The PDK used here is IHP SG13G2 with a modified .lib file: the timing, capacitance and power values were changed, while the .lef, .gds and wire RC files are unchanged. All results below are for the modified .lib, and differ from what the original PDK gives.

$ cat config.mk
export PLATFORM = ihp-sg13g2
export DESIGN_NAME = vga_timing_gen_flat
export DESIGN_NICKNAME = d
export VERILOG_FILES = /design/src/rtl/vga_pkg.sv /design/src/rtl/vga_timing_gen_if.sv /design/src/rtl/vga_timing_gen_sync_delay.sv /design/src/rtl/vga_timing_gen.sv /design/src/flat_wrapper.sv
export SDC_FILE = /design/constraint.sdc
export NUM_CORES = 1
export LEC_CHECK = 0
export ABC_AREA = 1
export CAP_MARGIN = 0
export CORE_MARGIN = 30
export CORE_UTILIZATION = 57
export CTS_BUF_LIST = sg13g2_buf_8
export DETAILED_ROUTE_END_ITERATION = 6
export DONT_BUFFER_PORTS = 1
export LIB_FILES = /design/modified/sg13g2_stdcell_typ_1p20V_25C.lib
export PLACE_DENSITY = 0.79
export SLEW_MARGIN = 25
export SYNTH_ARGS = -nofsm -noshare
export SYNTH_HDL_FRONTEND = slang
export SYNTH_HIERARCHICAL = 1
export SYNTH_SLANG_ARGS = --single-unit
$ cat constraint.sdc
create_clock -name clock25 -period 1.8 [get_ports clock25]
set_clock_uncertainty 0.1 [all_clocks]
set_input_delay 0.09 -clock clock25 [delete_from_list [all_inputs] [get_ports clock25]]
set_output_delay 0.09 -clock clock25 [all_outputs]
set_load 0.02 [all_outputs]
$ cat src/rtl/vga_pkg.sv
// Shared timing constants and types for the 640x480@60 text-mode raster generator.
`timescale 1ns/1ps
package vga_pkg;

   // Default 640x480@60 timing, 25 MHz pixel clock.
   localparam int DEFAULT_H_VISIBLE  = 640;
   localparam int DEFAULT_H_FRONT    = 16;
   localparam int DEFAULT_H_SYNC     = 96;
   localparam int DEFAULT_H_BACK     = 48;
   localparam int DEFAULT_V_VISIBLE  = 480;
   localparam int DEFAULT_V_FRONT    = 10;
   localparam int DEFAULT_V_SYNC     = 2;
   localparam int DEFAULT_V_BACK     = 33;
   localparam int DEFAULT_CHAR_H     = 12;
   localparam int DEFAULT_PIPE_DELAY = 2;

   // Derived totals and sync windows for the default timing.
   localparam int H_TOTAL = DEFAULT_H_VISIBLE + DEFAULT_H_FRONT + DEFAULT_H_SYNC + DEFAULT_H_BACK;
   localparam int V_TOTAL = DEFAULT_V_VISIBLE + DEFAULT_V_FRONT + DEFAULT_V_SYNC + DEFAULT_V_BACK;
   localparam int H_SYNC_START = DEFAULT_H_VISIBLE + DEFAULT_H_FRONT;
   localparam int H_SYNC_END   = H_SYNC_START + DEFAULT_H_SYNC - 1;
   localparam int V_SYNC_START = DEFAULT_V_VISIBLE + DEFAULT_V_FRONT;
   localparam int V_SYNC_END   = V_SYNC_START + DEFAULT_V_SYNC - 1;

   // Glyphs are always 8 pixels wide, so the character column is a bit slice.
   localparam int GLYPH_W = 8;

   // Flags carried through the output delay line.
   typedef struct packed {
      logic hsync;
      logic vsync;
      logic video_on;
   } sync_flags_t;

   // Idle value: both syncs inactive (high), video blanked.
   localparam logic [2:0] FLAGS_IDLE = 3'b110;

endpackage

$ cat src/rtl/vga_timing_gen_if.sv
// Raster position and sync bundle driven by the timing generator.
`timescale 1ns/1ps
interface vga_timing_gen_if;
   logic [9:0] HorizontalCounter;
   logic [9:0] VerticalCounter;
   logic [6:0] char_col;
   logic [5:0] char_row;
   logic [3:0] glyph_line;
   logic       line_start;
   logic       frame_start;
   logic       hsync;
   logic       vsync;
   logic       video_on;

   modport master (
      output HorizontalCounter, VerticalCounter, char_col, char_row, glyph_line,
             line_start, frame_start, hsync, vsync, video_on
   );

   modport slave (
      input HorizontalCounter, VerticalCounter, char_col, char_row, glyph_line,
            line_start, frame_start, hsync, vsync, video_on
   );
endinterface

$ cat src/rtl/vga_timing_gen_sync_delay.sv
// Fixed-depth shift register that aligns sync/blank flags with the pixel stage.
`timescale 1ns/1ps
module sync_delay #(
   parameter int               WIDTH   = 1,
   parameter int               DEPTH   = 1,
   parameter logic [WIDTH-1:0] RST_VAL = '0
) (
   input  logic             clk,
   input  logic             rst_n,
   input  logic [WIDTH-1:0] d_i,
   output logic [WIDTH-1:0] q_o
);

   logic [WIDTH-1:0] stage_q [DEPTH];

   // Shift the flags one stage per clock.
   always_ff @(posedge clk or negedge rst_n) begin
      if (!rst_n) begin
         // NOTE: every stage is reset so the outputs stay inactive until real flags have propagated through the whole chain.
         for (int i = 0; i < DEPTH; i++) begin
            stage_q[i] <= RST_VAL;
         end
      end else begin
         // NOTE: non-blocking assignments let every stage sample its predecessor's old value in the same edge.
         stage_q[0] <= d_i;
         for (int i = 1; i < DEPTH; i++) begin
            stage_q[i] <= stage_q[i-1];
         end
      end
   end

   assign q_o = stage_q[DEPTH-1];

endmodule

$ cat src/rtl/vga_timing_gen.sv
// Raster counters, text-grid position and delayed sync/blank flags for the text display.
`timescale 1ns/1ps
module vga_timing_gen
   import vga_pkg::*;
#(
   parameter int H_VISIBLE  = DEFAULT_H_VISIBLE,
   parameter int H_FRONT    = DEFAULT_H_FRONT,
   parameter int H_SYNC     = DEFAULT_H_SYNC,
   parameter int H_BACK     = DEFAULT_H_BACK,
   parameter int V_VISIBLE  = DEFAULT_V_VISIBLE,
   parameter int V_FRONT    = DEFAULT_V_FRONT,
   parameter int V_SYNC     = DEFAULT_V_SYNC,
   parameter int V_BACK     = DEFAULT_V_BACK,
   parameter int CHAR_H     = DEFAULT_CHAR_H,
   parameter int PIPE_DELAY = DEFAULT_PIPE_DELAY
) (
   input  logic             clock25,
   input  logic             reset_n,
   vga_timing_gen_if.master vga
);

   localparam logic [9:0] H_LAST     = 10'(H_VISIBLE + H_FRONT + H_SYNC + H_BACK - 1);
   localparam logic [9:0] V_LAST     = 10'(V_VISIBLE + V_FRONT + V_SYNC + V_BACK - 1);
   localparam logic [9:0] HS_START   = 10'(H_VISIBLE + H_FRONT);
   localparam logic [9:0] HS_END     = 10'(H_VISIBLE + H_FRONT + H_SYNC - 1);
   localparam logic [9:0] VS_START   = 10'(V_VISIBLE + V_FRONT);
   localparam logic [9:0] VS_END     = 10'(V_VISIBLE + V_FRONT + V_SYNC - 1);
   localparam logic [9:0] H_VIS      = 10'(H_VISIBLE);
   localparam logic [9:0] V_VIS      = 10'(V_VISIBLE);
   localparam logic [3:0] GLYPH_LAST = 4'(CHAR_H - 1);

   // run_q is low for the first edge after reset so that edge presents 0,0 with both pulses.
   logic        run_q;
   logic [9:0]  h_q, h_d;
   logic [9:0]  v_q, v_d;
   logic [5:0]  row_q, row_d;
   logic [3:0]  glyph_q, glyph_d;
   logic        line_start_q;
   logic        frame_start_q;
   sync_flags_t raw_flags;
   sync_flags_t dly_flags;

   // Next raster and text-grid position; the grid steps with the line counter, no divider.
   always_comb begin
      // NOTE: every output of this block gets a default first so no latch is inferred.
      h_d     = h_q;
      v_d     = v_q;
      row_d   = row_q;
      glyph_d = glyph_q;
      if (run_q) begin
         if (h_q == H_LAST) begin
            h_d = '0;
            if (v_q == V_LAST) begin
               // The last row is partial, so the wrap forces the grid back to 0.
               v_d     = '0;
               row_d   = '0;
               glyph_d = '0;
            end else begin
               v_d = v_q + 10'd1;
               if (glyph_q == GLYPH_LAST) begin
                  glyph_d = '0;
                  row_d   = row_q + 6'd1;
               end else begin
                  glyph_d = glyph_q + 4'd1;
               end
            end
         end else begin
            h_d = h_q + 10'd1;
         end
      end
   end

   // Register position, grid and pulses together so they stay mutually consistent.
   always_ff @(posedge clock25 or negedge reset_n) begin
      if (!reset_n) begin
         run_q         <= 1'b0;
         h_q           <= '0;
         v_q           <= '0;
         row_q         <= '0;
         glyph_q       <= '0;
         line_start_q  <= 1'b0;
         frame_start_q <= 1'b0;
      end else begin
         run_q         <= 1'b1;
         h_q           <= h_d;
         v_q           <= v_d;
         row_q         <= row_d;
         glyph_q       <= glyph_d;
         line_start_q  <= (h_d == '0);
         frame_start_q <= (h_d == '0) && (v_d == '0);
      end
   end

   // Decode undelayed sync/blank flags from the current position; idle until counting starts.
   always_comb begin
      raw_flags = FLAGS_IDLE;
      if (run_q) begin
         raw_flags.hsync    = !((h_q >= HS_START) && (h_q <= HS_END));
         raw_flags.vsync    = !((v_q >= VS_START) && (v_q <= VS_END));
         raw_flags.video_on = (h_q < H_VIS) && (v_q < V_VIS);
      end
   end

   sync_delay #(
      .WIDTH   (3),
      .DEPTH   (PIPE_DELAY),
      .RST_VAL (FLAGS_IDLE)
   ) u_sync_delay (
      .clk   (clock25),
      .rst_n (reset_n),
      .d_i   (raw_flags),
      .q_o   (dly_flags)
   );

   assign vga.HorizontalCounter = h_q;
   assign vga.VerticalCounter   = v_q;
   assign vga.char_col          = h_q[9:$clog2(GLYPH_W)];
   assign vga.char_row          = row_q;
   assign vga.glyph_line        = glyph_q;
   assign vga.line_start        = line_start_q;
   assign vga.frame_start       = frame_start_q;
   assign vga.hsync             = dly_flags.hsync;
   assign vga.vsync             = dly_flags.vsync;
   assign vga.video_on          = dly_flags.video_on;

endmodule

$ cat src/flat_wrapper.sv
// flat-port wrapper written by rule: the top's interface ports become plain ports
module vga_timing_gen_flat import vga_pkg::*;
#(
   parameter int H_VISIBLE  = DEFAULT_H_VISIBLE,
   parameter int H_FRONT    = DEFAULT_H_FRONT,
   parameter int H_SYNC     = DEFAULT_H_SYNC,
   parameter int H_BACK     = DEFAULT_H_BACK,
   parameter int V_VISIBLE  = DEFAULT_V_VISIBLE,
   parameter int V_FRONT    = DEFAULT_V_FRONT,
   parameter int V_SYNC     = DEFAULT_V_SYNC,
   parameter int V_BACK     = DEFAULT_V_BACK,
   parameter int CHAR_H     = DEFAULT_CHAR_H,
   parameter int PIPE_DELAY = DEFAULT_PIPE_DELAY
)
  (clock25, reset_n, vga_HorizontalCounter, vga_VerticalCounter, vga_char_col, vga_char_row, vga_glyph_line, vga_line_start, vga_frame_start, vga_hsync, vga_vsync, vga_video_on);
  vga_timing_gen_if vga_i ();
  input  logic clock25;
  input  logic reset_n;
  output wire logic [$bits(vga_i.HorizontalCounter)-1:0] vga_HorizontalCounter;
  output wire logic [$bits(vga_i.VerticalCounter)-1:0] vga_VerticalCounter;
  output wire logic [$bits(vga_i.char_col)-1:0] vga_char_col;
  output wire logic [$bits(vga_i.char_row)-1:0] vga_char_row;
  output wire logic [$bits(vga_i.glyph_line)-1:0] vga_glyph_line;
  output wire logic [$bits(vga_i.line_start)-1:0] vga_line_start;
  output wire logic [$bits(vga_i.frame_start)-1:0] vga_frame_start;
  output wire logic [$bits(vga_i.hsync)-1:0] vga_hsync;
  output wire logic [$bits(vga_i.vsync)-1:0] vga_vsync;
  output wire logic [$bits(vga_i.video_on)-1:0] vga_video_on;
  assign vga_HorizontalCounter = vga_i.HorizontalCounter;
  assign vga_VerticalCounter = vga_i.VerticalCounter;
  assign vga_char_col = vga_i.char_col;
  assign vga_char_row = vga_i.char_row;
  assign vga_glyph_line = vga_i.glyph_line;
  assign vga_line_start = vga_i.line_start;
  assign vga_frame_start = vga_i.frame_start;
  assign vga_hsync = vga_i.hsync;
  assign vga_vsync = vga_i.vsync;
  assign vga_video_on = vga_i.video_on;
  vga_timing_gen #(.H_VISIBLE(H_VISIBLE), .H_FRONT(H_FRONT), .H_SYNC(H_SYNC), .H_BACK(H_BACK), .V_VISIBLE(V_VISIBLE), .V_FRONT(V_FRONT), .V_SYNC(V_SYNC), .V_BACK(V_BACK), .CHAR_H(CHAR_H), .PIPE_DELAY(PIPE_DELAY)) u_core (.clock25(clock25), .reset_n(reset_n), .vga(vga_i));
endmodule
$ cat ihp-sg13g2_excerpts/config.mk
# Some lines of ihp-sg13g2/config.mk
# The design's config.mk overrides what is set with ?=.
export DONT_USE_CELLS += \
sg13g2_lgcp_1 \
sg13g2_sighold \
sg13g2_slgcp_1 \
sg13g2_dfrbp_2
export MIN_ROUTING_LAYER    ?= Metal2
export MAX_ROUTING_LAYER    ?= Metal5
$ cat ihp-sg13g2_excerpts/tech.lef
# Some lines of ihp-sg13g2/lef/sg13g2_tech.lef
LAYER Metal2
  TYPE ROUTING ;
  DIRECTION VERTICAL ;
  PITCH 0.48 ;
  WIDTH 0.20 ;
END Metal2
LAYER Metal3
  TYPE ROUTING ;
  DIRECTION HORIZONTAL ;
  PITCH 0.42 ;
  WIDTH 0.20 ;
END Metal3
LAYER Metal4
  TYPE ROUTING ;
  DIRECTION VERTICAL ;
  PITCH 0.48 ;
  WIDTH 0.20 ;
END Metal4
LAYER Metal5
  TYPE ROUTING ;
  DIRECTION HORIZONTAL ;
  PITCH 0.42 ;
  WIDTH 0.20 ;
END Metal5
# Some lines of ihp-sg13g2/lef/sg13g2_stdcell.lef
SITE CoreSite
  CLASS CORE ;
  SIZE 0.48 BY 3.78 ;
END CoreSite
$ cat ihp-sg13g2_excerpts/setRC.tcl
# Some lines of ihp-sg13g2/setRC.tcl
# Resistance in kohm and capacitance in pF, per um of wire. Final timing uses extracted values instead.
set_layer_rc -layer Metal2 -resistance 2.53519E-03 -capacitance 1.69121E-04
set_layer_rc -layer Metal3 -resistance 1.54329E-03 -capacitance 1.82832E-04
set_layer_rc -layer Metal4 -resistance 6.31424E-04 -capacitance 1.66454E-04
set_layer_rc -layer Metal5 -resistance 6.84051E-04 -capacitance 8.57431E-05
set_wire_rc -signal -resistance 2.07259E-03 -capacitance 1.73072E-04
set_wire_rc -clock -resistance 2.48603E-03 -capacitance 1.44812E-04
$ cat ihp-sg13g2_excerpts/modified/cells.lib
/* Modified .lib (not the original IHP SG13G2 values) */
/* An excerpt, not the whole library; the values are the modified ones that the flow read. It holds,
   for a selection of cell families, the type with the most total area after synthesis (run 1). Some
   cells of the worst setup path after layout (run 1) are included. Some of that path's arcs have
   their delay table, with only the index points near the path's slews and loads. The other tables
   are samples, cut to their first index points. Other cells, attributes and tables are omitted. */
/* /design/modified/sg13g2_stdcell_typ_1p20V_25C.lib (modified) */
library (sg13g2_stdcell_typ_1p20V_25C) {
  delay_model : table_lookup;
  capacitive_load_unit (1,pf);
  leakage_power_unit : "1pW";
  time_unit : "1ns";
  voltage_unit : "1V";
  input_threshold_pct_fall : 50;
  input_threshold_pct_rise : 50;
  nom_voltage : 1.2;
  output_threshold_pct_fall : 50;
  output_threshold_pct_rise : 50;
  slew_lower_threshold_pct_fall : 20;
  slew_lower_threshold_pct_rise : 20;
  slew_upper_threshold_pct_fall : 80;
  slew_upper_threshold_pct_rise : 80;
  power_lut_template (POWER_7x7ds1) {
    variable_1 : input_transition_time;
    variable_2 : total_output_net_capacitance;
  }
  lu_table_template (TIMING_DELAY_7x7ds1) {
    variable_1 : input_net_transition;
    variable_2 : total_output_net_capacitance;
  }
  power_lut_template (passive_POWER_7x1ds1) {
    variable_1 : input_transition_time;
  }
  cell (sg13g2_a21oi_1) {
    area : 9.072;
    cell_leakage_power : 100.74;
    pin (Y) {
      direction : "output";
      function : "!((A1*A2)+B1)";
    }
    pin (A1) {
      direction : "input";
      capacitance : 0.00241114;
    }
    pin (A2) {
      direction : "input";
      capacitance : 0.00243959;
    }
    pin (B1) {
      direction : "input";
      capacitance : 0.00230263;
    }
  }
  cell (sg13g2_a21oi_2) {
    area : 14.5152;
    pin (Y) {
      direction : "output";
      function : "!((A1*A2)+B1)";
      timing () {
        related_pin : "A1";
        timing_sense : negative_unate;
        timing_type : combinational;
        cell_rise (TIMING_DELAY_7x7ds1) {
          index_1 ("0.0186, 0.0966, 0.174");
          index_2 ("0.001, 0.0468");
          values ( \
            "0.0422623, 0.176735", \
            "0.0666249, 0.208784", \
            "0.0794372, 0.235641" \
          );
        }
      }
    }
    pin (A1) {
      direction : "input";
      capacitance : 0.00465043;
    }
    pin (A2) {
      direction : "input";
      capacitance : 0.00486422;
    }
    pin (B1) {
      direction : "input";
      capacitance : 0.00451209;
    }
  }
  cell (sg13g2_and2_1) {
    area : 9.072;
    cell_leakage_power : 123.849;
    pin (X) {
      direction : "output";
      function : "(A*B)";
      timing () {
        related_pin : "A";
        timing_sense : positive_unate;
        timing_type : combinational;
        cell_rise (TIMING_DELAY_7x7ds1) {
          index_1 ("0.0186, 0.0966");
          index_2 ("0.001, 0.0234");
          values ( \
            "0.0735902, 0.149941", \
            "0.109321, 0.186752" \
          );
        }
      }
    }
    pin (A) {
      direction : "input";
      capacitance : 0.00236458;
    }
    pin (B) {
      direction : "input";
      capacitance : 0.00235859;
    }
  }
  cell (sg13g2_buf_1) {
    area : 7.2576;
    cell_leakage_power : 103.698;
    pin (X) {
      direction : "output";
      function : "A";
    }
    pin (A) {
      direction : "input";
      capacitance : 0.00178808;
    }
  }
  cell (sg13g2_buf_2) {
    area : 9.072;
    pin (X) {
      direction : "output";
      function : "A";
      timing () {
        related_pin : "A";
        timing_sense : positive_unate;
        timing_type : combinational;
        cell_rise (TIMING_DELAY_7x7ds1) {
          index_1 ("0.0186, 0.0966, 0.174");
          index_2 ("0.001, 0.0468");
          values ( \
            "0.0599931, 0.135036", \
            "0.100054, 0.176254", \
            "0.125974, 0.203759" \
          );
        }
      }
    }
    pin (A) {
      direction : "input";
      capacitance : 0.00206922;
    }
  }
  cell (sg13g2_dfrbpq_1) {
    area : 48.9888;
    cell_leakage_power : 342.046;
    pin (Q) {
      direction : "output";
      function : "IQ";
    }
    pin (CLK) {
      direction : "input";
      capacitance : 0.00252041;
      internal_power () {
        rise_power (passive_POWER_7x1ds1) {
          index_1 ("0.0186, 0.0966");
          values ( \
            "0.0131457, 0.012686" \
          );
        }
      }
    }
    pin (D) {
      direction : "input";
      capacitance : 0.00129185;
    }
    pin (RESET_B) {
      direction : "input";
      capacitance : 0.00462886;
    }
    ff (IQ,IQN) {
      clear : "RESET_B'";
      clocked_on : "CLK";
      next_state : "D";
    }
  }
  cell (sg13g2_dfrbpq_2) {
    area : 50.8032;
    pin (Q) {
      direction : "output";
      function : "IQ";
      timing () {
        related_pin : "CLK";
        timing_sense : non_unate;
        timing_type : rising_edge;
        cell_rise (TIMING_DELAY_7x7ds1) {
          index_1 ("0.0186, 0.0966");
          index_2 ("0.001, 0.0468");
          values ( \
            "0.278015, 0.397147", \
            "0.340346, 0.459463" \
          );
        }
      }
    }
    pin (CLK) {
      direction : "input";
      capacitance : 0.00252894;
    }
    pin (D) {
      direction : "input";
      capacitance : 0.00129518;
    }
    pin (RESET_B) {
      direction : "input";
      capacitance : 0.00466896;
    }
    ff (IQ,IQN) {
      clear : "RESET_B'";
      clocked_on : "CLK";
      next_state : "D";
    }
  }
  cell (sg13g2_inv_1) {
    area : 5.4432;
    cell_leakage_power : 36.5419;
    pin (Y) {
      direction : "output";
      function : "!(A)";
      internal_power () {
        related_pin : "A";
        rise_power (POWER_7x7ds1) {
          index_1 ("0.0186, 0.0966");
          index_2 ("0.001, 0.0234, 0.039");
          values ( \
            "0.00208017, 0.00267497, 0.00266679", \
            "0.00207955, 0.00234386, 0.00244889" \
          );
        }
      }
    }
    pin (A) {
      direction : "input";
      capacitance : 0.00283878;
    }
  }
  cell (sg13g2_inv_2) {
    area : 7.2576;
    pin (Y) {
      direction : "output";
      function : "!(A)";
      timing () {
        related_pin : "A";
        timing_sense : negative_unate;
        timing_type : combinational;
        cell_rise (TIMING_DELAY_7x7ds1) {
          index_1 ("0.0186, 0.0966");
          index_2 ("0.001, 0.0468");
          values ( \
            "0.0205641, 0.0969474", \
            "0.038713, 0.145723" \
          );
        }
      }
    }
    pin (A) {
      direction : "input";
      capacitance : 0.00561813;
    }
  }
  cell (sg13g2_nand2_1) {
    area : 7.2576;
    cell_leakage_power : 69.0588;
    pin (Y) {
      direction : "output";
      function : "!(A*B)";
      internal_power () {
        related_pin : "B";
        rise_power (POWER_7x7ds1) {
          index_1 ("0.0186, 0.0966");
          index_2 ("0.001, 0.0234");
          values ( \
            "0.00243605, 0.0026203", \
            "0.00224554, 0.0024503" \
          );
        }
      }
    }
    pin (A) {
      direction : "input";
      capacitance : 0.00222217;
    }
    pin (B) {
      direction : "input";
      capacitance : 0.00229315;
    }
  }
  cell (sg13g2_nand3_1) {
    area : 9.072;
    pin (Y) {
      direction : "output";
      function : "!(A*B*C)";
      timing () {
        related_pin : "B";
        timing_sense : negative_unate;
        timing_type : combinational;
        cell_fall (TIMING_DELAY_7x7ds1) {
          index_1 ("0.0186, 0.0966");
          index_2 ("0.001, 0.0234");
          values ( \
            "0.075707, 0.267873", \
            "0.112607, 0.316752" \
          );
        }
      }
    }
    pin (A) {
      direction : "input";
      capacitance : 0.00221742;
    }
    pin (B) {
      direction : "input";
      capacitance : 0.00231731;
    }
    pin (C) {
      direction : "input";
      capacitance : 0.00229396;
    }
  }
  cell (sg13g2_nor2_1) {
    area : 7.2576;
    cell_leakage_power : 71.3142;
    pin (Y) {
      direction : "output";
      function : "!(A+B)";
    }
    pin (A) {
      direction : "input";
      capacitance : 0.00297987;
    }
    pin (B) {
      direction : "input";
      capacitance : 0.00286068;
    }
  }
  cell (sg13g2_nor2_2) {
    area : 10.8864;
    pin (Y) {
      direction : "output";
      function : "!(A+B)";
      timing () {
        related_pin : "B";
        timing_sense : negative_unate;
        timing_type : combinational;
        cell_rise (TIMING_DELAY_7x7ds1) {
          index_1 ("0.174, 0.3294");
          index_2 ("0.001, 0.0234");
          values ( \
            "0.113727, 0.295752", \
            "0.14053, 0.375145" \
          );
        }
      }
    }
    pin (A) {
      direction : "input";
      capacitance : 0.00568725;
    }
    pin (B) {
      direction : "input";
      capacitance : 0.00549223;
    }
  }
  cell (sg13g2_o21ai_1) {
    area : 9.072;
    cell_leakage_power : 79.7832;
    pin (Y) {
      direction : "output";
      function : "!((A1+A2)*B1)";
      timing () {
        related_pin : "A1";
        timing_sense : negative_unate;
        timing_type : combinational;
        cell_rise (TIMING_DELAY_7x7ds1) {
          index_1 ("0.0186, 0.0966");
          index_2 ("0.001, 0.0234, 0.039");
          values ( \
            "0.114967, 0.384638, 0.569292", \
            "0.163999, 0.440375, 0.625516" \
          );
        }
      }
    }
    pin (A1) {
      direction : "input";
      capacitance : 0.0028321;
    }
    pin (A2) {
      direction : "input";
      capacitance : 0.0028061;
    }
    pin (B1) {
      direction : "input";
      capacitance : 0.00269609;
    }
  }
  cell (sg13g2_tiehi) {
    area : 7.2576;
    cell_leakage_power : 51.6788;
    pin (L_HI) {
      direction : "output";
      function : "1";
    }
  }
  cell (sg13g2_xnor2_1) {
    area : 14.5152;
    cell_leakage_power : 183.081;
    pin (Y) {
      direction : "output";
      function : "!(A^B)";
      timing () {
        related_pin : "A";
        timing_sense : non_unate;
        timing_type : combinational;
        cell_rise (TIMING_DELAY_7x7ds1) {
          index_1 ("0.0186, 0.0966");
          index_2 ("0.001, 0.0234");
          values ( \
            "0.0641874, 0.21997", \
            "0.0966866, 0.257928" \
          );
        }
      }
    }
    pin (A) {
      direction : "input";
      capacitance : 0.00556557;
    }
    pin (B) {
      direction : "input";
      capacitance : 0.00503743;
    }
  }
}
Results with the modified .lib:
### Cells and area after synthesis (run 1), for the excerpt's cell types

Instances and area
* dfrbpq_1: count 39, total area 1910.6 sq um
* inv_1: count 58, total area 315.7 sq um
* nand2_1: count 35, total area 254.0 sq um
* a21oi_1: count 22, total area 199.6 sq um
* nand3_1: count 20, total area 181.4 sq um
* nor2_1: count 16, total area 116.1 sq um
* buf_1: count 10, total area 72.6 sq um
* xnor2_1: count 5, total area 72.6 sq um
* nor2_2: count 6, total area 65.3 sq um
* and2_1: count 7, total area 63.5 sq um
* o21ai_1: count 6, total area 54.4 sq um
* inv_2: count 2, total area 14.5 sq um
* tiehi: count 1, total area 7.3 sq um
* other types (14): count 36, total area 417.3 sq um
* total: count 263, total area 3744.9 sq um

### Slew, load and delay along the final worst setup path (run 1)

Loads are pin plus wire capacitance. Wire resistance can move a delay away from a plain table lookup.

* path kind: register to register
* clock arrival at the launching flip-flop: 0.1709 ns

Arcs
* dfrbpq_2: timing arc CLK -> Q, edge in and out rise -> rise, input wire delay 0.0000 ns, slew at the input 0.0269 ns, load 0.0086 pF, cell delay 0.3045 ns, output arrival 0.4754 ns
* buf_2: timing arc A -> X, edge in and out rise -> rise, input wire delay 0.0001 ns, slew at the input 0.0538 ns, load 0.0061 pF, cell delay 0.0864 ns, output arrival 0.5618 ns
* nand3_1: timing arc B -> Y, edge in and out rise -> fall, input wire delay 0.0000 ns, slew at the input 0.0275 ns, load 0.0124 pF, cell delay 0.1780 ns, output arrival 0.7399 ns
* nor2_2: timing arc B -> Y, edge in and out fall -> rise, input wire delay 0.0001 ns, slew at the input 0.1743 ns, load 0.0154 pF, cell delay 0.2306 ns, output arrival 0.9706 ns
* nand2_2: timing arc A -> Y, edge in and out rise -> fall, input wire delay 0.0003 ns, slew at the input 0.1901 ns, load 0.0069 pF, cell delay 0.1154 ns, output arrival 1.0863 ns
* inv_2: timing arc A -> Y, edge in and out fall -> rise, input wire delay 0.0001 ns, slew at the input 0.0842 ns, load 0.0154 pF, cell delay 0.0678 ns, output arrival 1.1543 ns
* nand2_2: timing arc A -> Y, edge in and out rise -> fall, input wire delay 0.0001 ns, slew at the input 0.0555 ns, load 0.0095 pF, cell delay 0.0824 ns, output arrival 1.2368 ns
* a21oi_2: timing arc A1 -> Y, edge in and out fall -> rise, input wire delay 0.0001 ns, slew at the input 0.0965 ns, load 0.0056 pF, cell delay 0.0810 ns, output arrival 1.3179 ns
* nand3_1: timing arc A -> Y, edge in and out rise -> fall, input wire delay 0.0001 ns, slew at the input 0.0541 ns, load 0.0123 pF, cell delay 0.1800 ns, output arrival 1.4980 ns
* nor2_2: timing arc B -> Y, edge in and out fall -> rise, input wire delay 0.0002 ns, slew at the input 0.1759 ns, load 0.0092 pF, cell delay 0.1812 ns, output arrival 1.6795 ns
* nand3_1: timing arc C -> Y, edge in and out rise -> fall, input wire delay 0.0001 ns, slew at the input 0.1447 ns, load 0.0041 pF, cell delay 0.1617 ns, output arrival 1.8413 ns
* nor2b_1: timing arc A -> Y, edge in and out fall -> rise, input wire delay 0.0000 ns, slew at the input 0.0939 ns, load 0.0018 pF, cell delay 0.1145 ns, output arrival 1.9558 ns

* arrival time: 1.9558 ns
* data required time: 1.6506 ns
* path slack: -0.3053 ns

Results with the modified .lib:
==> results of run 1 <==
[routing by layer]
metal	vias to the layer above	track usage (%)	share of wire, %
Metal2	1031	17.60	52
Metal5	-	0	0
Metal4	0	0.3216	7.7
Metal1	1137	-	-
Metal3	118	9.386	40
[registers in the layout, indices dropped and copies added (netlist names)]
register	flops
u_core/run_q	1
u_core/u_sync_delay/q_o	3
u_core/u_sync_delay/stage_q	3
u_core/vga.HorizontalCounter	10
u_core/vga.VerticalCounter	10
u_core/vga.char_row	6
u_core/vga.frame_start	1
u_core/vga.glyph_line	4
u_core/vga.line_start	1
[critical path, cell delays in order, from the launching register on]
cell      delay (ns)
dfrbpq_2        0.30
buf_2           0.09
nand3_1         0.18
nor2_2          0.23
nand2_2         0.12
inv_2           0.07
nand2_2         0.08
a21oi_2         0.08
nand3_1         0.18
nor2_2          0.18
nand3_1         0.16
nor2b_1         0.11
[stage by stage]
stage / setup TNS (ns) / cell area, um2
2_1_floorplan: -0.9090 / 3779
3_5_place_dp: -1.276 / 4483
5_1_grt: -4.238 / 5215
3_3_place_gp: -0.8326 / 4483
6_report: -1.858 / 5215
4_1_cts: -0.8804 / 5120
[where the power goes]
group | switching (mW) | internal, mW | total (mW)
Clock | 0.226 | 0.531 | 0.757
Sequential | 0.0270 | 1.54 | 1.57
Combinational | 0.292 | 0.262 | 0.554
[worst max path at each step]
stage,depth (start not counted),end,start
2_1_floorplan,9,u_core/vga.glyph_line[3],u_core/vga.HorizontalCounter[0]
3_3_place_gp,11,u_core/vga.frame_start,u_core/vga.HorizontalCounter[1]
3_5_place_dp,11,u_core/vga.frame_start,u_core/vga.HorizontalCounter[1]
4_1_cts,11,u_core/vga.frame_start,u_core/vga.HorizontalCounter[0]
5_1_grt,12,u_core/vga.glyph_line[3],u_core/vga.HorizontalCounter[1]
6_report,11,u_core/vga.frame_start,u_core/vga.HorizontalCounter[1]
[final cells by class]
type	instances	area [um2]	share of cell area, %
Sequential cell	39	1932	37.06
Inverter	64	388.3	7.446
Clock buffer	9	212.3	4.071
Tie cell	1	7.258	0.1392
Timing Repair Buffer	141	1159	22.23
Clock inverter	6	32.66	0.6263
Multi-Input combinational cell	148	1482	28.43
[cells by family after synthesis]
group / Yosys count
and+or+nand+nor: 111
DFF: 39
buffers and inverters: 75
other: 1
xor gates and xnor gates: 6
AOI/OAI and AO/OA: 31
[cell usage in the layout, fill, tap and decap left out, types with 2 or more instances in the layout]
| cell type | Yosys | layout |
|---|---|---|
| nor2_2 | 6 | 12 |
| buf_1 | 10 | 109 |
| nand2b_1 | 2 | 2 |
| a21oi_1 | 22 | 17 |
| a21oi_2 | 0 | 5 |
| nand3b_1 | 2 | 2 |
| and2_1 | 7 | 7 |
| dfrbpq_1 | 39 | 27 |
| buf_8 | 1 | 11 |
| xnor2_1 | 5 | 5 |
| nand2_2 | 2 | 19 |
| nor2_1 | 16 | 10 |
| inv_4 | 4 | 5 |
| dfrbpq_2 | 0 | 12 |
| buf_2 | 0 | 23 |
| a21o_1 | 2 | 2 |
| nor3_1 | 4 | 2 |
| nand3_1 | 20 | 20 |
| nand2_1 | 35 | 18 |
| inv_2 | 2 | 7 |
| and3_1 | 4 | 4 |
| o21ai_1 | 6 | 6 |
| nor4_1 | 2 | 2 |
| dlygate4sd3_1 | 0 | 6 |
| inv_1 | 58 | 58 |
| nand4_1 | 9 | 9 |
| nor3_2 | 0 | 2 |
[repair_timing]
item	CTS	global route
setup buffers	30	9
resized for setup	38	21
hold endpoints to repair	3	2
pin swaps	24	14
hold buffers	4	2
endpoints found under the setup margin	13	23
==> summary.txt, run 1 <==
Global route
  – GR Overflow Total: 0
  – Maximum number of pins on one net before global-route repair: 25
  – Initial antenna violation count: 0
  – GRT Overall Usage: 6.581%
  – Vias in the first global route: 2,198
  – First-pass GRT wire length: 14.49 mm

Place
  – Post-Place Worst Slack: -0.2364 ns
  – RePlAce Congestion: 0.4873
  – Placed Cells: ~360
  – IO Port Bufs: 0
  – Dpl hpwl: 6.176 mm

Synthesis
  – Largest family of logic cells by synthesized area: simple AND/OR/NAND/NOR gates
  – FF+latch count, synth: 39
  – Sequential-to-total area share from yosys stat: 51.02%
  – Post-synthesis xor/xnor area fraction: 2.326%
  – Syn Area/Cell: between 10 and 15 um2
  – Compound-Gate Fraction of Synth Area: 7.849%
  – Simple-gate portion of the synthesized area: 26.07%
  – Synthesis Warnings: 5
  – Synth Instances: 263
  – Top FF cell, synth: dfrbpq_1
  – Net Count, Synth: around 270
  – Most frequent cell after synthesis: inv_1
  – Synth Cell Area: approximately 3700 um2
  – Synth cell count leaders: inv_1 (58), dfrbpq_1 (39), nand2_1 (35), a21oi_1 (22), nand3_1 (20)
  – Area contributors post-synth: dfrbpq_1 (51%), inv_1 (8.4%), nand2_1 (6.8%)
  – Mux contribution to synthesized area: 0%
  – Post-synth top area cell: dfrbpq_1
  – Netlist cell types: 27
  – Top cell type's share of synthesized area: 51.02%

Cells and area
  – # fillers: 254
  – Area added between synthesis and finish: 39.24%
  – Layout Utilization: 81.46%
  – # diodes: 0
  – Share of cells above drive strength 1: a little under a quarter
  – Nets@finish: roughly 410
  – Fin cells: 408

Pwr
  – Worst VDD drop: 4.848 mV
  – Pleak: 96.46 nW
  – Final total power: a little under 3 mW
  – Power per Cell Area: 552.4 nW/um2

Drt
  – Detailed Routing Iterations Pass 1: 4
  – Via count: 2,286
  – Routed Antenna Nets: 0
  – Vias/cell: about 5.6
  – Metal4 WL: 741 um
  – Wire length on Metal3: roughly 4 mm
  – DRT iter0 DRCs: 206
  – Final WL: just under 10 mm
  – Metal2 Wirelength: 4.991 mm
  – Residual DRC: 0
  – Routed wire length per instance: around 24 um

Floorplan
  – DIE AREA: 19,900 um2
  – Chip width: 141.1 um
  – Row Count: 21
  – Starting density of the core: between 50% and 60%
  – Die height: 141.1 um
  – TAP cells: 0
  – Top Ports: 44
  – Core area: 6401 um2

Worst setup path
  – Crit. End Element: flip-flop
  – Startpoint types: flip-flop
  – Setup slack, reg-to-reg: -0.31 ns
  – Worst EP required: 1.65 ns
  – Largest fanout on the critical path: 3
  – Worst reg2reg path endpoint: u_core/vga.frame_start
  – R2R cell count: 11
  – Worst EP arrival: 1.96 ns
  – Reg2reg start: u_core/vga.HorizontalCounter[1]
  – Crit path kind: flip-flop to flip-flop

Outcome
  – Status: complete, but fails checks
  – Failing checks: max-fanout violations, negative setup slack

Timing
  – Hold WS: 0.2306 ns
  – Peak Freq: 475.0 MHz
  – Worst-margin pin slew: 0.5220 ns
  – Ratio of final minimum period to clock period: 117.0%
  – Fin crit period: 2.105 ns
  – Max transition margin: 79.18%
  – Max-fanout violation count: 1
  – Setup Viol. Count Final: 15
  – Final Hold Vio Count: 0
  – Max Slew Vio Count: 0
  – Setup ws final: -0.3053 ns
  – Unrepaired setup endpoints after global routing: yes

Clock network
  – Worst skew pair latency: 0.17 ns
  – # H-tree levels: 3
  – Clk slew on worst S/H paths: 0.03 ns
  – Clock Sinks: 39
  – Total CTS buffers: 9
  – CTS tree: done
  – Longest Clk Path Bufs: 2
  – Clk root buf: buf_8

Min path
  – Hold WC Path Type: flip-flop to flip-flop
  – Hold path start: u_core/u_sync_delay/stage_q[5]
  – Worst Hold End: u_core/u_sync_delay/q_o[2]
  – Hold Path Stages: 0

Run
  – Maxcap violations: 0
Power figures use the tool's default switching activity.
==> run 2: changes to the inputs <==
Settings changed: GPL_TIMING_DRIVEN set to 0.
Results with the modified .lib:
==> summary.txt, run 2 (synthesized netlist as in run 1, its figures left out) <==
Floorplan
  – Chip width: 141.1 um (unchanged)
  – Die height: 141.1 um (unchanged)
  – DIE AREA: 19,900 um2 (unchanged)
  – Starting density of the core: 58.50% (unchanged)
  – Row Count: 21 (unchanged)
  – TAP cells: 0 (unchanged)
  – Core area: 6401 um2 (unchanged)
  – Top Ports: 44 (unchanged)

Timing
  – Hold WS: -0.02213 ns (-0.2527 ns)
  – Fin crit period: 2.218 ns (+0.1127 ns)
  – Peak Freq: 450.9 MHz (-5.1%)
  – Max-fanout violation count: 0 (-1)
  – Final TNS setup: -2.860 ns (-1.002 ns)
  – Setup Viol. Count Final: 15 (unchanged)
  – Ratio of final minimum period to clock period: 123.2% (+6.3 points)
  – Final Hold Vio Count: 25 (+25)
  – Max transition margin: 87.71% (+8.5 points)
  – Setup ws final: -0.4180 ns (-0.1127 ns)
  – Worst-margin pin slew: 0.3081 ns (-0.2138 ns)
  – Unrepaired setup endpoints after global routing: yes
  – Max Slew Vio Count: 0 (unchanged)

Run
  – Maxcap violations: 0 (unchanged)

Global route
  – Maximum number of pins on one net before global-route repair: 28 (+12%)
  – GR Overflow Total: 0 (unchanged)
  – GRT Overall Usage: 5.301% (-1.3 points)
  – Initial antenna violation count: 0 (unchanged)
  – Vias in the first global route: 1,762 (-20%)
  – First-pass GRT wire length: 11.56 mm (-20%)

Pwr
  – Combinational power share: 12.1% (-7.1 points)
  – Pleak: 121.2 nW (+26%)
  – Switch share: 18.32% (-0.59 points)
  – Internal power: 2.251 mW (-3.6%)
  – Power per Cell Area: 587.2 nW/um2 (+6.3%)
  – Clock share of power: 27.1% (+0.8 points)
  – Sequential power share: 60.8% (+6.3 points)
  – P_sw: 0.5050 mW (-7.3%)
  – Worst VDD drop: 5.539 mV (+14%)

Clock network
  – Clk root buf: buf_8
  – # H-tree levels: 3 (unchanged)
  – Total CTS buffers: 9 (unchanged)
  – Worst skew pair latency: 0.18 ns (about the same)
  – Clock Sinks: 39 (unchanged)
  – Longest Clk Path Bufs: 2 (unchanged)
  – CTS tree: done
  – Clk slew on worst S/H paths: 0.03 ns (about the same)

Drt
  – DRT iter0 DRCs: 155 (-25%)
  – Vias/cell: 5.708 (+1.9%)
  – Residual DRC: 0 (unchanged)
  – Routed Antenna Nets: 0 (unchanged)
  – Via count: 1,878 (-18%)
  – Metal4 WL: 324 um (-56%)
  – Metal2 Wirelength: 4.127 mm (-17%)
  – Detailed Routing Iterations Pass 1: 4 (unchanged)
  – Routed wire length per instance: 23.68 um (+0.30%)
  – Wire length on Metal3: 3.334 mm (-15%)
  – Final WL: 7.791 mm (-19%)

Cells and area
  – Fin cells: 329 (-19%)
  – Most common cell after layout, fill and taps aside: inv_1
  – Nets@finish: 327 (-19%)
  – Most frequent cells in the layout: inv_1 (59), buf_1 (41), dfrbpq_2 (22), nand2_1 (21), nand3_1 (20)
  – Area added between synthesis and finish: 25.34%
  – # diodes: 0 (unchanged)
  – Layout Utilization: 73.33% (-8.1 points)
  – # fillers: 277 (+9.1%)
  – Share of cells above drive strength 1: 29.48% (+5.7 points)

Worst setup path
  – Slowest cell on the critical path: dfrbpq_2
  – Worst EP required: 1.67 ns (+0.02 ns)
  – Crit. End Element: flip-flop
  – Crit path kind: flip-flop to flip-flop
  – Startpoint types: flip-flop
  – CP max stage delay: 0.40 ns (+0.10 ns)
  – Worst EP arrival: 2.09 ns (+0.13 ns)
  – Largest fanout on the critical path: 5 (+2)
  – Critical-path cell list: nand2_2, inv_1, nand3_1, buf_2, nor2_2, buf_8, nand2_2, inv_2, nand3_1, o21ai_1, nand3b_1, inv_1

Place
  – Placed Cells: 265 (-27%)
  – RePlAce Congestion: 0.4929 (+1.1%)
  – IO Port Bufs: 0 (unchanged)
  – Dpl hpwl: 5.220 mm (-15%)

Min path
  – Hold WC Path Type: input pin to asynchronous set/reset pin

Outcome
  – Status: complete, but fails checks
  – Failing checks: negative hold slack, negative setup slack
[run 2: per-layer routing]
layer   share of wire (%)  track usage, %
Metal2                 53           13.99
Metal3                 43           7.905
Metal4                4.2               0
Metal5              0.064               0
[run 2: worst max-delay path, delay by kind of cell (launching register included)]
| family | cells | cell delay [ns] |
|---|---|---|
| AOI/OAI and AO/OA | 1 | 0.24 |
| buffers and inverters | 5 | 0.46 |
| DFF | 1 | 0.40 |
| and+or+nand+nor | 6 | 0.80 |
[run 2: area by class of cell]
cell class	count	area, um2	share of cell area, %
Clock inverter	6	32.66	0.6958
Buffer	11	96.16	2.049
Timing Repair Buffer	51	537.1	11.44
Sequential cell	39	1950	41.55
Inverter	64	386.5	8.233
Tie cell	1	7.258	0.1546
Clock buffer	9	212.3	4.523
Multi-Input combinational cell	148	1471	31.35
[run 2: through the flow]
step | area (um2) | setup WS, ns | total power [mW]
2_1_floorplan | 3779 | -0.2555 | 1.858
5_1_grt | 4694 | -0.5417 | 2.850
4_1_cts | 4462 | -0.2765 | 2.744
6_report | 4694 | -0.4180 | 2.756
3_3_place_gp | 3779 | -0.6877 | 1.924
3_5_place_dp | 3794 | -0.7218 | 1.928
[run 2: power groups by stage]
stage | clock (mW) | sequential, mW | combinational, mW
finish | 0.747 | 1.68 | 0.332
global route | 0.794 | 1.69 | 0.363
CTS | 0.760 | 1.68 | 0.304
detailed placement | 0 | 1.68 | 0.246
global placement | 0 | 1.68 | 0.241
floorplan | 0 | 1.65 | 0.209
[run 2: repair_timing]
| item | CTS | global route |
|---|---|---|
| hold endpoints to repair | 10 | 0 |
| setup buffers | 40 | 15 |
| resized for setup | 42 | 23 |
| pin swaps | 22 | 19 |
| hold buffers | 2 | 0 |
| setup endpoints to repair | 25 | 20 |
[run 2: worst paths after layout]
check / from / to / slack [ns] / cells past startpoint
min in group clock25: u_core/u_sync_delay/stage_q[4] / u_core/u_sync_delay/q_o[1] / 0.22 / 0
setup reg to reg: u_core/vga.HorizontalCounter[3] / u_core/vga.glyph_line[3] / -0.42 / 12
hold / removal: reset_n / u_core/vga.VerticalCounter[5] / -0.02 / 0
hold reg to reg: u_core/u_sync_delay/stage_q[4] / u_core/u_sync_delay/q_o[1] / 0.22 / 0
setup / recovery: u_core/vga.HorizontalCounter[3] / u_core/vga.glyph_line[3] / -0.42 / 12
max in group asynchronous: reset_n / u_core/vga.char_row[5] / 0.80 / 2
==> run 3: changes to the inputs <==
Settings changed: CORE_UTILIZATION 57 to 56, CTS_BUF_LIST sg13g2_buf_8 to unset, CTS_CLUSTER_DIAMETER set to 40, PLACE_DENSITY 0.79 to 0.77, SETUP_SLACK_MARGIN set to 0.02.
Results with the modified .lib:
==> summary.txt, run 3 (synthesized netlist as in run 1, its figures left out) <==
Drt
  – Metal2 Wirelength: 4.336 mm (+5.1%)
  – Detailed Routing Iterations Pass 1: 4 (unchanged)
  – Routed Antenna Nets: 0 (unchanged)
  – Residual DRC: 0 (unchanged)
  – Vias/cell: 5.804 (+1.7%)
  – Via count: 1,979 (+5.4%)
  – Metal4 WL: 439 um (+35%)
  – Wire length on Metal3: 3.493 mm (+4.8%)
  – Final WL: 8.269 mm (+6.1%)
  – DRT iter0 DRCs: 111 (-28%)
  – Routed wire length per instance: 24.25 um (+2.4%)

Place
  – DP Area: 3798 um2 (about the same)
  – IO Port Bufs: 0 (unchanged)
  – Dpl hpwl: 5.226 mm (+0.11%)
  – RePlAce Congestion: 0.4947 (+0.37%)
  – Post-Place Worst Slack: -0.8096 ns (-0.08774 ns)

Clock network
  – # H-tree levels: 3 (unchanged)
  – Worst skew pair latency: 0.23 ns (+0.05 ns)
  – CTS tree: done
  – Clk root buf: buf_4
  – Longest Clk Path Bufs: 2 (unchanged)
  – Clk slew on worst S/H paths: 0.05 ns (+0.02 ns)
  – Total CTS buffers: 9 (unchanged)
  – Clock Sinks: 39 (unchanged)

Timing
  – Setup Viol. Count Final: 15 (unchanged)
  – Max-fanout violation count: 0 (unchanged)
  – Peak Freq: 446.9 MHz (-0.88%)
  – Unrepaired setup endpoints after global routing: yes
  – Worst-margin pin slew: 0.3015 ns (-0.006671 ns)
  – Final TNS setup: -3.091 ns (-0.2308 ns)
  – Max Slew Vio Count: 0 (unchanged)
  – Max transition margin: 87.98% (+0.27 points)
  – Fin crit period: 2.238 ns (+0.01978 ns)
  – Final Hold Vio Count: 0 (-100%)
  – Setup ws final: -0.4378 ns (-0.01978 ns)
  – Ratio of final minimum period to clock period: 124.3% (+1.1 points)

Worst setup path
  – Largest fanout on the critical path: 8 (+3)
  – Crit path kind: flip-flop to flip-flop
  – Crit. End Element: flip-flop
  – Worst EP arrival: 2.14 ns (+0.05 ns)
  – Reg2reg start: u_core/vga.HorizontalCounter[4]
  – R2R cell count: 10 (-2)
  – Setup slack, reg-to-reg: -0.44 ns (-0.02 ns)
  – Worst EP required: 1.71 ns (+0.04 ns)
  – Startpoint types: flip-flop
  – Worst reg2reg path endpoint: u_core/vga.frame_start

Min path
  – Worst Hold End: u_core/u_sync_delay/q_o[0]
  – Hold path start: u_core/u_sync_delay/stage_q[3]
  – Hold Path Stages: 0
  – Hold WC Path Type: flip-flop to flip-flop

Global route
  – Maximum number of pins on one net before global-route repair: 40 (+43%)
  – GR Overflow Total: 0 (unchanged)
  – First-pass GRT wire length: 12.43 mm (+7.5%)
  – GRT Overall Usage: 5.548% (+0.25 points)
  – Vias in the first global route: 1,908 (+8.3%)
  – Initial antenna violation count: 0 (unchanged)

Cells and area
  – Most frequent cells in the layout: buf_1 (60), inv_1 (53), dfrbpq_2 (22), nand3_1 (20), nand2_1 (19)
  – Nets@finish: 340 (+4.0%)
  – Area added between synthesis and finish: 24.61%
  – Design area: 4667 um2 (-0.58%)
  – Share of cells above drive strength 1: 30.21% (+0.72 points)
  – Most common cell after layout, fill and taps aside: buf_1
  – # diodes: 0 (unchanged)

Floorplan
  – Starting density of the core: 58.16% (-0.35 points)
  – DIE AREA: 20,100 um2 (+1.0%)
  – Row Count: 21 (unchanged)
  – Chip width: 141.8 um (+0.51%)
  – TAP cells: 0 (unchanged)
  – Die height: 141.8 um (+0.51%)
  – Top Ports: 44 (unchanged)
  – Core area: 6439 um2 (+0.60%)

Run
  – Maxcap violations: 0 (unchanged)

Outcome
  – Failing checks: negative setup slack
  – Status: complete, but fails checks

Pwr
  – Power per Cell Area: 542.4 nW/um2 (-7.6%)
  – Pleak: 121.0 nW (-0.16%)
  – Worst VDD drop: 5.658 mV (+2.2%)
[run 3: cell count changes in the layout (fill, tap and decap cells not counted), moves of 2 or more]
cell / delta
nand2_1: -2
buf_2: +3
a21oi_2: +6
buf_4: +9
inv_2: +2
a21oi_1: -6
nand2_2: +2
inv_1: -6
buf_8: -13
buf_1: +19
[run 3: critical path, cell delays in order (launching register included)]
cell and delay (ns):
dfrbpq_2 0.45, nand2_2 0.14, nor2_1 0.19, nand3_1 0.20, nor2_2 0.21, buf_2 0.14
xnor2_1 0.11, nand2_1 0.10, a21oi_1 0.08, nand3_1 0.15, nor2b_1 0.13
[run 3: report_power, final]
group	internal, mW	switching, mW
registers	1.55	0.123
clock network	0.295	0.187
logic	0.198	0.178
[run 3: metrics by stage]
stage / hold slack [ns] / std cells / total power [mW] / util, %
after floorplan: 0.1510 / 263 / 1.858 / -
after global placement: 0.1861 / 263 / 1.928 / 58.75
after detailed placement: 0.1815 / 265 / 1.931 / 58.97
after CTS: 0.2348 / 347 / 2.518 / 71.37
after global routing: 0.2420 / 341 / 2.620 / 72.47
final: 0.2329 / 341 / 2.531 / 72.47
[run 3: metal layers]
metal   track usage, %  part of all wire [%]  vias to the layer above
Metal5               0                     0                        -
Metal4         0.06835                   5.3                        0
Metal2           14.81                    52                      881
Metal3           8.085                    42                       97
Metal1               -                     -                     1001
[run 3: worst max-delay path by stage]
stage	start	to	slack [ns]
global placement	u_core/vga.VerticalCounter[0]	u_core/vga.frame_start	-0.69
detailed placement	u_core/run_q	u_core/vga.frame_start	-0.81
finish	u_core/vga.HorizontalCounter[4]	u_core/vga.frame_start	-0.44
floorplan	u_core/vga.HorizontalCounter[0]	u_core/vga.glyph_line[3]	-0.26
global route	u_core/vga.HorizontalCounter[4]	u_core/vga.frame_start	-0.57
CTS	u_core/vga.HorizontalCounter[0]	u_core/vga.frame_start	-0.31
[run 3: final cells by class]
cell class,instances,area [um2]
tie cells,1,7.258
clock inverters,1,5.443
plain buffers,10,72.58
repair buffers,65,586.1
clock buffers,13,159.7
inverters,64,384.7
flip-flops and latches,39,1950
fillers,283,1773
multi-input cells,148,1501
[run 3: what timing repair did]
item	4_1_cts	5_1_grt
resized for setup	38	30
hold buffers	1	0
pin swaps	20	20
endpoints found under the setup margin	25	22
hold endpoints to repair	39	0
setup buffers	70	17
